--- config.mk ---
export PLATFORM = asap7
export DESIGN_NAME = dcache_ctrl_flat
export DESIGN_NICKNAME = d
export VERILOG_FILES = /design/src/rtl/dcache_pkg.sv /design/src/rtl/dcache_if.sv /design/src/rtl/dcache_array.sv /design/src/rtl/dcache_ctrl.sv /design/src/flat_wrapper.sv
export SDC_FILE = /design/constraint.sdc
export NUM_CORES = 2
export LEC_CHECK = 0
export BUFFER_PORTS_ARGS = -buffer_cell BUFx4_ASAP7_75t_R
export CAP_MARGIN = 10
export CELL_PAD_IN_SITES_DETAIL_PLACEMENT = 2
export CELL_PAD_IN_SITES_GLOBAL_PLACEMENT = 2
export CORE_MARGIN = 1
export CORE_UTILIZATION = 42
export CORNER = TC
export DETAILED_ROUTE_END_ITERATION = 8
export PLACE_DENSITY = 0.81
export SLEW_MARGIN = 20
export SYNTH_ARGS = -nofsm -noshare
export SYNTH_HDL_FRONTEND = slang
export SYNTH_HIERARCHICAL = 1
export SYNTH_MINIMUM_KEEP_SIZE = 0
export SYNTH_SLANG_ARGS = --single-unit
--- constraint.sdc ---
# times in ps, capacitances in fF
create_clock -name clk_i -period 1171 [get_ports clk_i]
set_input_delay 234.2 -clock clk_i [delete_from_list [all_inputs] [get_ports clk_i]]
set_output_delay 234.2 -clock clk_i [all_outputs]
set_load 10 [all_outputs]
--- src/rtl/dcache_pkg.sv ---
// Shared geometry defaults, FSM state encoding and address-field helpers for the data cache.
// Field helpers return 32-bit values; callers truncate to their own field widths.
package dcache_pkg;

  localparam int DC_INDEX_W  = 4;
  localparam int DC_OFFSET_W = 2;
  localparam int DC_ADDR_W   = 32;

  localparam logic [1:0] IDLE   = 2'd0;
  localparam logic [1:0] REFILL = 2'd1;
  localparam logic [1:0] WRITE  = 2'd2;
  localparam logic [1:0] DONE   = 2'd3;

  function automatic logic [31:0] addr_tag(input logic [31:0] addr, input int index_w,
                                           input int offset_w);
    return addr >> (index_w + offset_w + 2);
  endfunction

  function automatic logic [31:0] addr_index(input logic [31:0] addr, input int index_w,
                                             input int offset_w);
    return (addr >> (offset_w + 2)) & ((32'd1 << index_w) - 32'd1);
  endfunction

  function automatic logic [31:0] addr_offset(input logic [31:0] addr, input int offset_w);
    return (addr >> 2) & ((32'd1 << offset_w) - 32'd1);
  endfunction

endpackage

--- src/rtl/dcache_if.sv ---
// CPU-side and memory-side signal bundle of the data cache.
// master = pipeline/memory environment, slave = the cache controller.
interface dcache_if import dcache_pkg::*; #(
  parameter int ADDR_W = DC_ADDR_W
);
  logic              cpu_read;
  logic [3:0]        cpu_write;
  logic [ADDR_W-1:0] cpu_addr;
  logic [31:0]       cpu_wdata;
  logic [31:0]       cpu_rdata;
  logic              data_ready;
  logic              mem_req;
  logic              mem_we;
  logic [ADDR_W-1:0] mem_addr;
  logic [31:0]       mem_wdata;
  logic [3:0]        mem_wstrb;
  logic              mem_ack;
  logic [31:0]       mem_rdata;

  modport master (
    output cpu_read, cpu_write, cpu_addr, cpu_wdata, mem_ack, mem_rdata,
    input  cpu_rdata, data_ready, mem_req, mem_we, mem_addr, mem_wdata, mem_wstrb
  );

  modport slave (
    input  cpu_read, cpu_write, cpu_addr, cpu_wdata, mem_ack, mem_rdata,
    output cpu_rdata, data_ready, mem_req, mem_we, mem_addr, mem_wdata, mem_wstrb
  );
endinterface

--- src/rtl/dcache_array.sv ---
// Valid bits, tag RAM and data RAM of the direct-mapped cache; the only storage in the block.
// Asynchronous read, synchronous byte-enabled write; valid-clear beats tag-set on the same line.
module dcache_array import dcache_pkg::*; #(
  parameter int INDEX_W  = DC_INDEX_W,
  parameter int OFFSET_W = DC_OFFSET_W,
  parameter int TAG_W    = DC_ADDR_W - DC_INDEX_W - DC_OFFSET_W - 2
) (
  input  logic                clk_i,
  input  logic                rst_ni,
  input  logic [INDEX_W-1:0]  rd_index_i,
  input  logic [OFFSET_W-1:0] rd_offset_i,
  output logic                rd_valid_o,
  output logic [TAG_W-1:0]    rd_tag_o,
  output logic [31:0]         rd_data_o,
  input  logic [INDEX_W-1:0]  wr_index_i,
  input  logic                wr_en_i,
  input  logic [OFFSET_W-1:0] wr_offset_i,
  input  logic [3:0]          wr_be_i,
  input  logic [31:0]         wr_data_i,
  input  logic                tag_set_i,
  input  logic [TAG_W-1:0]    wr_tag_i,
  input  logic                valid_clr_i
);
  localparam int LINES = 1 << INDEX_W;
  localparam int WORDS = 1 << OFFSET_W;

  logic [LINES-1:0]  valid_q;
  logic [TAG_W-1:0]  tag_q  [LINES];
  logic [31:0]       data_q [LINES*WORDS];

  logic [INDEX_W+OFFSET_W-1:0] rd_ptr;
  logic [INDEX_W+OFFSET_W-1:0] wr_ptr;

  assign rd_ptr     = {rd_index_i, rd_offset_i};
  assign wr_ptr     = {wr_index_i, wr_offset_i};
  assign rd_valid_o = valid_q[rd_index_i];
  assign rd_tag_o   = tag_q[rd_index_i];
  assign rd_data_o  = data_q[rd_ptr];

  always_ff @(posedge clk_i or negedge rst_ni) begin
    if (!rst_ni) begin
      valid_q <= '0;
    end else if (valid_clr_i) begin
      valid_q[wr_index_i] <= 1'b0;
    end else if (tag_set_i) begin
      valid_q[wr_index_i] <= 1'b1;
    end
  end

  always_ff @(posedge clk_i) begin
    if (tag_set_i) begin
      tag_q[wr_index_i] <= wr_tag_i;
    end
  end

  always_ff @(posedge clk_i) begin
    if (wr_en_i) begin
      for (int b = 0; b < 4; b++) begin
        if (wr_be_i[b]) begin
          data_q[wr_ptr][8*b +: 8] <= wr_data_i[8*b +: 8];
        end
      end
    end
  end

endmodule

--- src/rtl/dcache_ctrl.sv ---
// Direct-mapped, write-through, no-write-allocate D-cache controller; hits answer in the request
// cycle, misses refill over single-beat req/ack. DCACHE_STATS_EN adds hit/miss counter outputs.
module dcache_ctrl import dcache_pkg::*; #(
  parameter int INDEX_W  = DC_INDEX_W,
  parameter int OFFSET_W = DC_OFFSET_W,
  parameter int ADDR_W   = DC_ADDR_W
) (
  input  logic        clk_i,
  input  logic        rst_ni,
  dcache_if.slave     bus
`ifdef DCACHE_STATS_EN
  ,
  output logic [31:0] hit_cnt_o,
  output logic [31:0] miss_cnt_o
`endif
);
  localparam int TAG_W = ADDR_W - INDEX_W - OFFSET_W - 2;

  logic [1:0]          state_q, state_d;
  logic [OFFSET_W-1:0] beat_q, beat_nxt;
  logic [31:0]         rdata_q;
  logic                mem_req_q, mem_we_q;
  logic [ADDR_W-1:0]   mem_addr_q;
  logic [31:0]         mem_wdata_q;
  logic [3:0]          mem_wstrb_q;

  logic [TAG_W-1:0]    req_tag;
  logic [INDEX_W-1:0]  req_idx;
  logic [OFFSET_W-1:0] req_off;
  logic                is_wr, hit, last_beat;
  logic                arr_valid;
  logic [TAG_W-1:0]    arr_tag;
  logic [31:0]         arr_data;

  logic                data_ready, lookup_hit, miss_start;
  logic                arr_wr_en, arr_tag_set, arr_valid_clr;
  logic [OFFSET_W-1:0] arr_wr_off;
  logic [3:0]          arr_be;
  logic [31:0]         arr_wdata;

  assign req_tag   = TAG_W'(addr_tag(32'(bus.cpu_addr), INDEX_W, OFFSET_W));
  assign req_idx   = INDEX_W'(addr_index(32'(bus.cpu_addr), INDEX_W, OFFSET_W));
  assign req_off   = OFFSET_W'(addr_offset(32'(bus.cpu_addr), OFFSET_W));
  assign is_wr     = |bus.cpu_write;
  assign hit       = arr_valid && (arr_tag == req_tag);
  assign last_beat = (beat_q == {OFFSET_W{1'b1}});
  assign beat_nxt  = beat_q + OFFSET_W'(1);

  dcache_array #(
    .INDEX_W  (INDEX_W),
    .OFFSET_W (OFFSET_W),
    .TAG_W    (TAG_W)
  ) u_array (
    .clk_i       (clk_i),
    .rst_ni      (rst_ni),
    .rd_index_i  (req_idx),
    .rd_offset_i (req_off),
    .rd_valid_o  (arr_valid),
    .rd_tag_o    (arr_tag),
    .rd_data_o   (arr_data),
    .wr_index_i  (req_idx),
    .wr_en_i     (arr_wr_en),
    .wr_offset_i (arr_wr_off),
    .wr_be_i     (arr_be),
    .wr_data_i   (arr_wdata),
    .tag_set_i   (arr_tag_set),
    .wr_tag_i    (req_tag),
    .valid_clr_i (arr_valid_clr)
  );

  always_ff @(posedge clk_i or negedge rst_ni) begin
    if (!rst_ni) begin
      state_q <= IDLE;
    end else begin
      state_q <= state_d;
    end
  end

  always_comb begin
    state_d = state_q;
    case (state_q)
      IDLE: begin
        if (is_wr) begin
          state_d = WRITE;
        end else if (bus.cpu_read && !hit) begin
          state_d = REFILL;
        end
      end
      REFILL:  if (bus.mem_ack && last_beat) state_d = DONE;
      WRITE:   if (bus.mem_ack) state_d = DONE;
      DONE:    state_d = IDLE;
      default: state_d = IDLE;
    endcase
  end

  always_comb begin
    data_ready    = 1'b0;
    lookup_hit    = 1'b0;
    miss_start    = 1'b0;
    arr_wr_en     = 1'b0;
    arr_wr_off    = req_off;
    arr_be        = 4'h0;
    arr_wdata     = bus.cpu_wdata;
    arr_tag_set   = 1'b0;
    arr_valid_clr = 1'b0;
    case (state_q)
      IDLE: begin
        if (!is_wr && bus.cpu_read) begin
          if (hit) begin
            data_ready = 1'b1;
            lookup_hit = 1'b1;
          end else begin
            miss_start    = 1'b1;
            arr_valid_clr = 1'b1;
          end
        end
      end
      REFILL: begin
        if (bus.mem_ack) begin
          arr_wr_en   = 1'b1;
          arr_wr_off  = beat_q;
          arr_be      = 4'hF;
          arr_wdata   = bus.mem_rdata;
          arr_tag_set = last_beat;
        end
      end
      WRITE: begin
        // Strobe-masked write only merges into a resident line; misses are not allocated.
        if (bus.mem_ack && hit) begin
          arr_wr_en = 1'b1;
          arr_be    = bus.cpu_write;
        end
      end
      DONE:    data_ready = 1'b1;
      default: ;
    endcase
  end

  always_ff @(posedge clk_i or negedge rst_ni) begin
    if (!rst_ni) begin
      beat_q      <= '0;
      rdata_q     <= '0;
      mem_req_q   <= 1'b0;
      mem_we_q    <= 1'b0;
      mem_addr_q  <= '0;
      mem_wdata_q <= '0;
      mem_wstrb_q <= '0;
    end else begin
      case (state_q)
        IDLE: begin
          if (is_wr) begin
            mem_req_q   <= 1'b1;
            mem_we_q    <= 1'b1;
            mem_addr_q  <= {bus.cpu_addr[ADDR_W-1:2], 2'b00};
            mem_wdata_q <= bus.cpu_wdata;
            mem_wstrb_q <= bus.cpu_write;
          end else if (miss_start) begin
            mem_req_q  <= 1'b1;
            mem_we_q   <= 1'b0;
            beat_q     <= '0;
            mem_addr_q <= {req_tag, req_idx, {OFFSET_W{1'b0}}, 2'b00};
          end
        end
        REFILL: begin
          if (bus.mem_ack) begin
            beat_q <= beat_nxt;
            if (beat_q == req_off) begin
              rdata_q <= bus.mem_rdata;
            end
            if (last_beat) begin
              mem_req_q <= 1'b0;
            end else begin
              mem_addr_q <= {req_tag, req_idx, beat_nxt, 2'b00};
            end
          end
        end
        WRITE: begin
          if (bus.mem_ack) begin
            mem_req_q <= 1'b0;
            mem_we_q  <= 1'b0;
          end
        end
        default: ;
      endcase
    end
  end

  assign bus.data_ready = data_ready;
  assign bus.cpu_rdata  = lookup_hit ? arr_data : rdata_q;
  assign bus.mem_req    = mem_req_q;
  assign bus.mem_we     = mem_we_q;
  assign bus.mem_addr   = mem_addr_q;
  assign bus.mem_wdata  = mem_wdata_q;
  assign bus.mem_wstrb  = mem_wstrb_q;

`ifdef DCACHE_STATS_EN
  logic [31:0] hit_cnt_q, miss_cnt_q;

  always_ff @(posedge clk_i or negedge rst_ni) begin
    if (!rst_ni) begin
      hit_cnt_q  <= '0;
      miss_cnt_q <= '0;
    end else begin
      if (lookup_hit) hit_cnt_q  <= hit_cnt_q + 32'd1;
      if (miss_start) miss_cnt_q <= miss_cnt_q + 32'd1;
    end
  end

  assign hit_cnt_o  = hit_cnt_q;
  assign miss_cnt_o = miss_cnt_q;
`endif

endmodule

--- src/flat_wrapper.sv ---
// flat-port wrapper written by rule: the top's interface ports become plain ports
module dcache_ctrl_flat import dcache_pkg::*;
#(
  parameter int INDEX_W  = DC_INDEX_W,
  parameter int OFFSET_W = DC_OFFSET_W,
  parameter int ADDR_W   = DC_ADDR_W
)
  (clk_i, rst_ni, bus_cpu_read, bus_cpu_write, bus_cpu_addr, bus_cpu_wdata, bus_mem_ack, bus_mem_rdata, bus_cpu_rdata, bus_data_ready, bus_mem_req, bus_mem_we, bus_mem_addr, bus_mem_wdata, bus_mem_wstrb);
  dcache_if #(.ADDR_W(ADDR_W)) bus_i ();
  input  logic clk_i;
  input  logic rst_ni;
  input wire logic [$bits(bus_i.cpu_read)-1:0] bus_cpu_read;
  input wire logic [$bits(bus_i.cpu_write)-1:0] bus_cpu_write;
  input wire logic [$bits(bus_i.cpu_addr)-1:0] bus_cpu_addr;
  input wire logic [$bits(bus_i.cpu_wdata)-1:0] bus_cpu_wdata;
  input wire logic [$bits(bus_i.mem_ack)-1:0] bus_mem_ack;
  input wire logic [$bits(bus_i.mem_rdata)-1:0] bus_mem_rdata;
  output wire logic [$bits(bus_i.cpu_rdata)-1:0] bus_cpu_rdata;
  output wire logic [$bits(bus_i.data_ready)-1:0] bus_data_ready;
  output wire logic [$bits(bus_i.mem_req)-1:0] bus_mem_req;
  output wire logic [$bits(bus_i.mem_we)-1:0] bus_mem_we;
  output wire logic [$bits(bus_i.mem_addr)-1:0] bus_mem_addr;
  output wire logic [$bits(bus_i.mem_wdata)-1:0] bus_mem_wdata;
  output wire logic [$bits(bus_i.mem_wstrb)-1:0] bus_mem_wstrb;
  assign bus_i.cpu_read = bus_cpu_read;
  assign bus_i.cpu_write = bus_cpu_write;
  assign bus_i.cpu_addr = bus_cpu_addr;
  assign bus_i.cpu_wdata = bus_cpu_wdata;
  assign bus_i.mem_ack = bus_mem_ack;
  assign bus_i.mem_rdata = bus_mem_rdata;
  assign bus_cpu_rdata = bus_i.cpu_rdata;
  assign bus_data_ready = bus_i.data_ready;
  assign bus_mem_req = bus_i.mem_req;
  assign bus_mem_we = bus_i.mem_we;
  assign bus_mem_addr = bus_i.mem_addr;
  assign bus_mem_wdata = bus_i.mem_wdata;
  assign bus_mem_wstrb = bus_i.mem_wstrb;
  dcache_ctrl #(.INDEX_W(INDEX_W), .OFFSET_W(OFFSET_W), .ADDR_W(ADDR_W)) u_core (.clk_i(clk_i), .rst_ni(rst_ni), .bus(bus_i));
endmodule
==> run_results.csv <==
group,metric,value,unit
power,power.switching,2.250,mW
setup_path,slowest_delay,69,ps
final_layout,nNetsFinal,13390,
timing,fmax,0.8915,GHz
timing,rsz0062_at_grt,"no",
setup_path,rr_endpoint,"u_core/u_array/data_q[56][9]",
placed_design,gp_congestion,0.5774,
drt,drtIter0Drc,2808,
final_layout,multi_input_area,861.7,um^2
worst_hold_path,hold_end,"u_core/u_array/data_q[44][8]",
clock_tree,cts_root_buf,"BUFx16f",
final_layout,layout-drive-gt1-share,0.2503,
clock_tree,cts_hold_buffers,0,
floorplanning,rows,240,
setup_path,r2r-start,"u_core/state_q[1]",
global_route,first_global_vias,119900,
clock_tree,clock_sinks,2552,
clock_tree,cts_resized,0,
floorplanning,die_w,67.08,um
worst_hold_path,hp-start,"u_core/u_array/data_q[44][8]",
global_route,grt_usage,0.1349,
synthesis,synth.distinct_cells,41,
synthesis,yosysTopAreaCellShare,0.3987,
synthesis,synth_top_cells_by_count,"DFFHQNx1 (2,432), NAND2x1 (1,899), AO21x1 (1,894)",
synthesis,synth.area.top_cells,"DFFHQNx1 (40%), NAND2x1 (9.3%), AO21x1 (9.3%), OA211x2 (7.0%), OA21x2 (6.0%)",
global_route,m2_usage,0.3072,
timing,finalSetupViolCount,0,
timing,period_minus_slack,1122,ps
clock_tree,cts.reportedPaths.clkPinSlew,15,ps
synthesis,syn_area,1779,um^2
placed_design,dpl.hpwl,32460,um
setup_path,crit_path_end_kind,"output pin",
timing,drv_slew,0,
worst_hold_path,worstHoldPathType,"reg2reg",
timing,relSlewSlack,0.1364,
placed_design,place_area,1734,um^2
setup_path,worstPathArrival,887,ps
power,p_per_area,4194,nW/um^2
drt,vias,128400,
setup_path,crit_top_cell,"OA21x2",
power,vdd_drop_max,0.002345,V
setup_path,crit_type,"in2out",
setup_path,required,937,ps
clock_tree,cts_buffers,149,
power,p_leak,1731,nW
drt,drt.antenna.violating_nets,0,
floorplanning,core_area,4213,um^2
synthesis,synthFlopType,"DFFHQNx1",
clock_tree,cts_buffer_depth,4,
flow_run,cap_violations,0,
final_layout,utilization,0.4315,
synthesis,postSynthCellCount,14090,
final_layout,antenna_cells,0,
global_route,overflow,0,
floorplanning,start_util,0.4222,
clock_tree,postCtsSetupRepairBufs,0,
setup_path,worstPathCellList,"BUFx12, INVx4, OA211x2, OR3x1, OA21x2, AO21x1, AO22x1, AO221x1, OR5x1, OR4x1, BUFx6f, NAND2x1, OA21x2, BUFx4",
power,power,7.625,mW
final_layout,syn2layout_area_growth,2.197,%
floorplanning,design.die.area,4500,um^2
setup_path,critical_path.max_fanout,46,
global_route,grt.m4_usage,0.02190,
synthesis,async_flop_share,0.04702,
clock_tree,cts_max_level,4,
worst_hold_path,hold-path-cell-count,1,
timing,hold_ws,53.27,ps
synthesis,post-synth-top-area-cell,"DFFHQNx1",
power,p_int,5.373,mW
synthesis,avgSynthCellArea,0.1263,um^2
synthesis,ys_ff_latch,2552,
final_layout,regArea,754.7,um^2
clock_tree,insertion_delay,126,ps
final_layout,n_fill_cell,24580,
drt,wl,52940,um
power,pwr-share-clk,0.324,
placed_design,numPortBuffers,202,
final_layout,fin_area,1818,um^2
setup_path,critPathSlowestCell,"OA211x2",
setup_path,r2r_slack,370,ps
synthesis,synth-seq-area-share,0.4242,
clock_tree,cts_tree,"done",
outcome,status,"finished clean",
timing,setup_tns,0,ps
global_route,m3_usage,0.2961,
timing,worstMarginPinSlew,276.3,ps
setup_path,startpoint_type,"primary input",
synthesis,synth_most_common_cell,"DFFHQNx1",
global_route,grt_busiest_layer,"M2",
drt,detail_route.first_pass.iterations,6,
global_route,grt_start_max_net_pins,114,
floorplanning,io_pins,207,
power,power_frac_comb,0.238,
power,seq_power_share,0.438,
global_route,grt_pass1_wl,75360,um
timing,fin_skew,14.24,ps
drt,routedWlPerCell,3.749,um
timing,fin_crit_sh,0.9579,
drt,drc,0,
drt,routed_via_density,9.092,
synthesis,ys_warn_count,34,
setup_path,r2r_cells,13,
power,switching_share,0.2951,
timing,hold_viol,0,
floorplanning,fp.dieH,67.08,um
-- state kept, by name, indices dropped and copies added (netlist names) --
register                cells
u_core/beat_q               2
u_core/bus.mem_addr        30
u_core/bus.mem_req          1
u_core/bus.mem_wdata       32
u_core/bus.mem_we           1
u_core/bus.mem_wstrb        4
u_core/rdata_q             32
u_core/state_q              2
u_core/u_array/data_q    2048
u_core/u_array/tag_q      384
u_core/u_array/valid_q     16
-- power by group through the flow --
stage / combinational (mW) / clock [mW] / sequential (mW)
floorplan: 1.47 / 0 / 3.40
global placement: 1.76 / 0 / 3.42
detailed placement: 1.79 / 0 / 3.43
CTS: 1.80 / 2.48 / 3.34
global route: 1.87 / 2.56 / 3.35
finish: 1.81 / 2.47 / 3.34
-- critical path, delay by kind of cell --
kind / cells / cell delay, ps
AOI/OAI and AO/OA: 6 / 212
buffers and inverters: 4 / 150
and+or+nand+nor: 4 / 189
-- cell families after synthesis --
| kind of cell | Yosys count | share of synthesized area |
|---|---|---|
| compound gates | 4262 | 0.2450 |
| other cells | 3 | 0.00007376 |
| flops | 2552 | 0.4242 |
| buf+inv | 2535 | 0.09155 |
| simple gates | 4720 | 0.2378 |
| xor+xnor | 15 | 0.001352 |
-- layer usage --
metal / vias to the layer above / part of all wire / wire (um)
M7: - / 0 / 0
M6: 0 / 0 / 0
M3: 6597 / 0.51 / 27170
M1: 45740 / - / -
M2: 75350 / 0.37 / 19790
M5: 2 / 0.030 / 1581
M4: 697 / 0.083 / 4402
-- placed cells by master (no fill, tap or decap), types with 166 or more instances in the layout --
cell,synthesis,layout
OR2x2,174,174
OR3x1,340,340
OA21x2,1039,1039
OA211x2,1070,1070
OR4x1,251,251
DFFHQNx1,2432,2432
AND3x1,337,337
AO21x1,1894,1862
NAND2x1,1899,1899
AND4x1,357,357
AND2x2,251,251
NOR2x1,1063,1063
BUFx3,350,166
INVx1,1006,1004
BUFx4,0,198
-- area by class of cell --
class | instances | area share
inverter | 1015 | 0.02462
tie | 122 | 0.002935
tap | 722 | 0.01158
multi-input combinational | 8997 | 0.4740
timing repair buffer | 447 | 0.02685
clock inverter | 29 | 0.001444
sequential | 2552 | 0.4151
clock buffer | 237 | 0.04347
-- stage by stage --
step,cells,setup slack (ps)
final,14120,49.32
after global routing,14120,43.93
after CTS,14110,102.9
after detailed placement,13840,105.9
after global placement,13840,113.9
after floorplan,14210,199.6
-- worst max path at each step --
stage                         start                end  slack [ps]  cells past startpoint
CTS                 bus_cpu_addr[4]  bus_cpu_rdata[26]         103                     14
finish              bus_cpu_addr[4]  bus_cpu_rdata[30]          49                     14
global placement    bus_cpu_addr[4]  bus_cpu_rdata[26]         114                     14
floorplan           bus_cpu_addr[4]  bus_cpu_rdata[10]         200                     17
detailed placement  bus_cpu_addr[4]  bus_cpu_rdata[26]         106                     14
global route        bus_cpu_addr[4]  bus_cpu_rdata[30]          44                     14
Note: power is estimated with default switching activity, not from simulation.
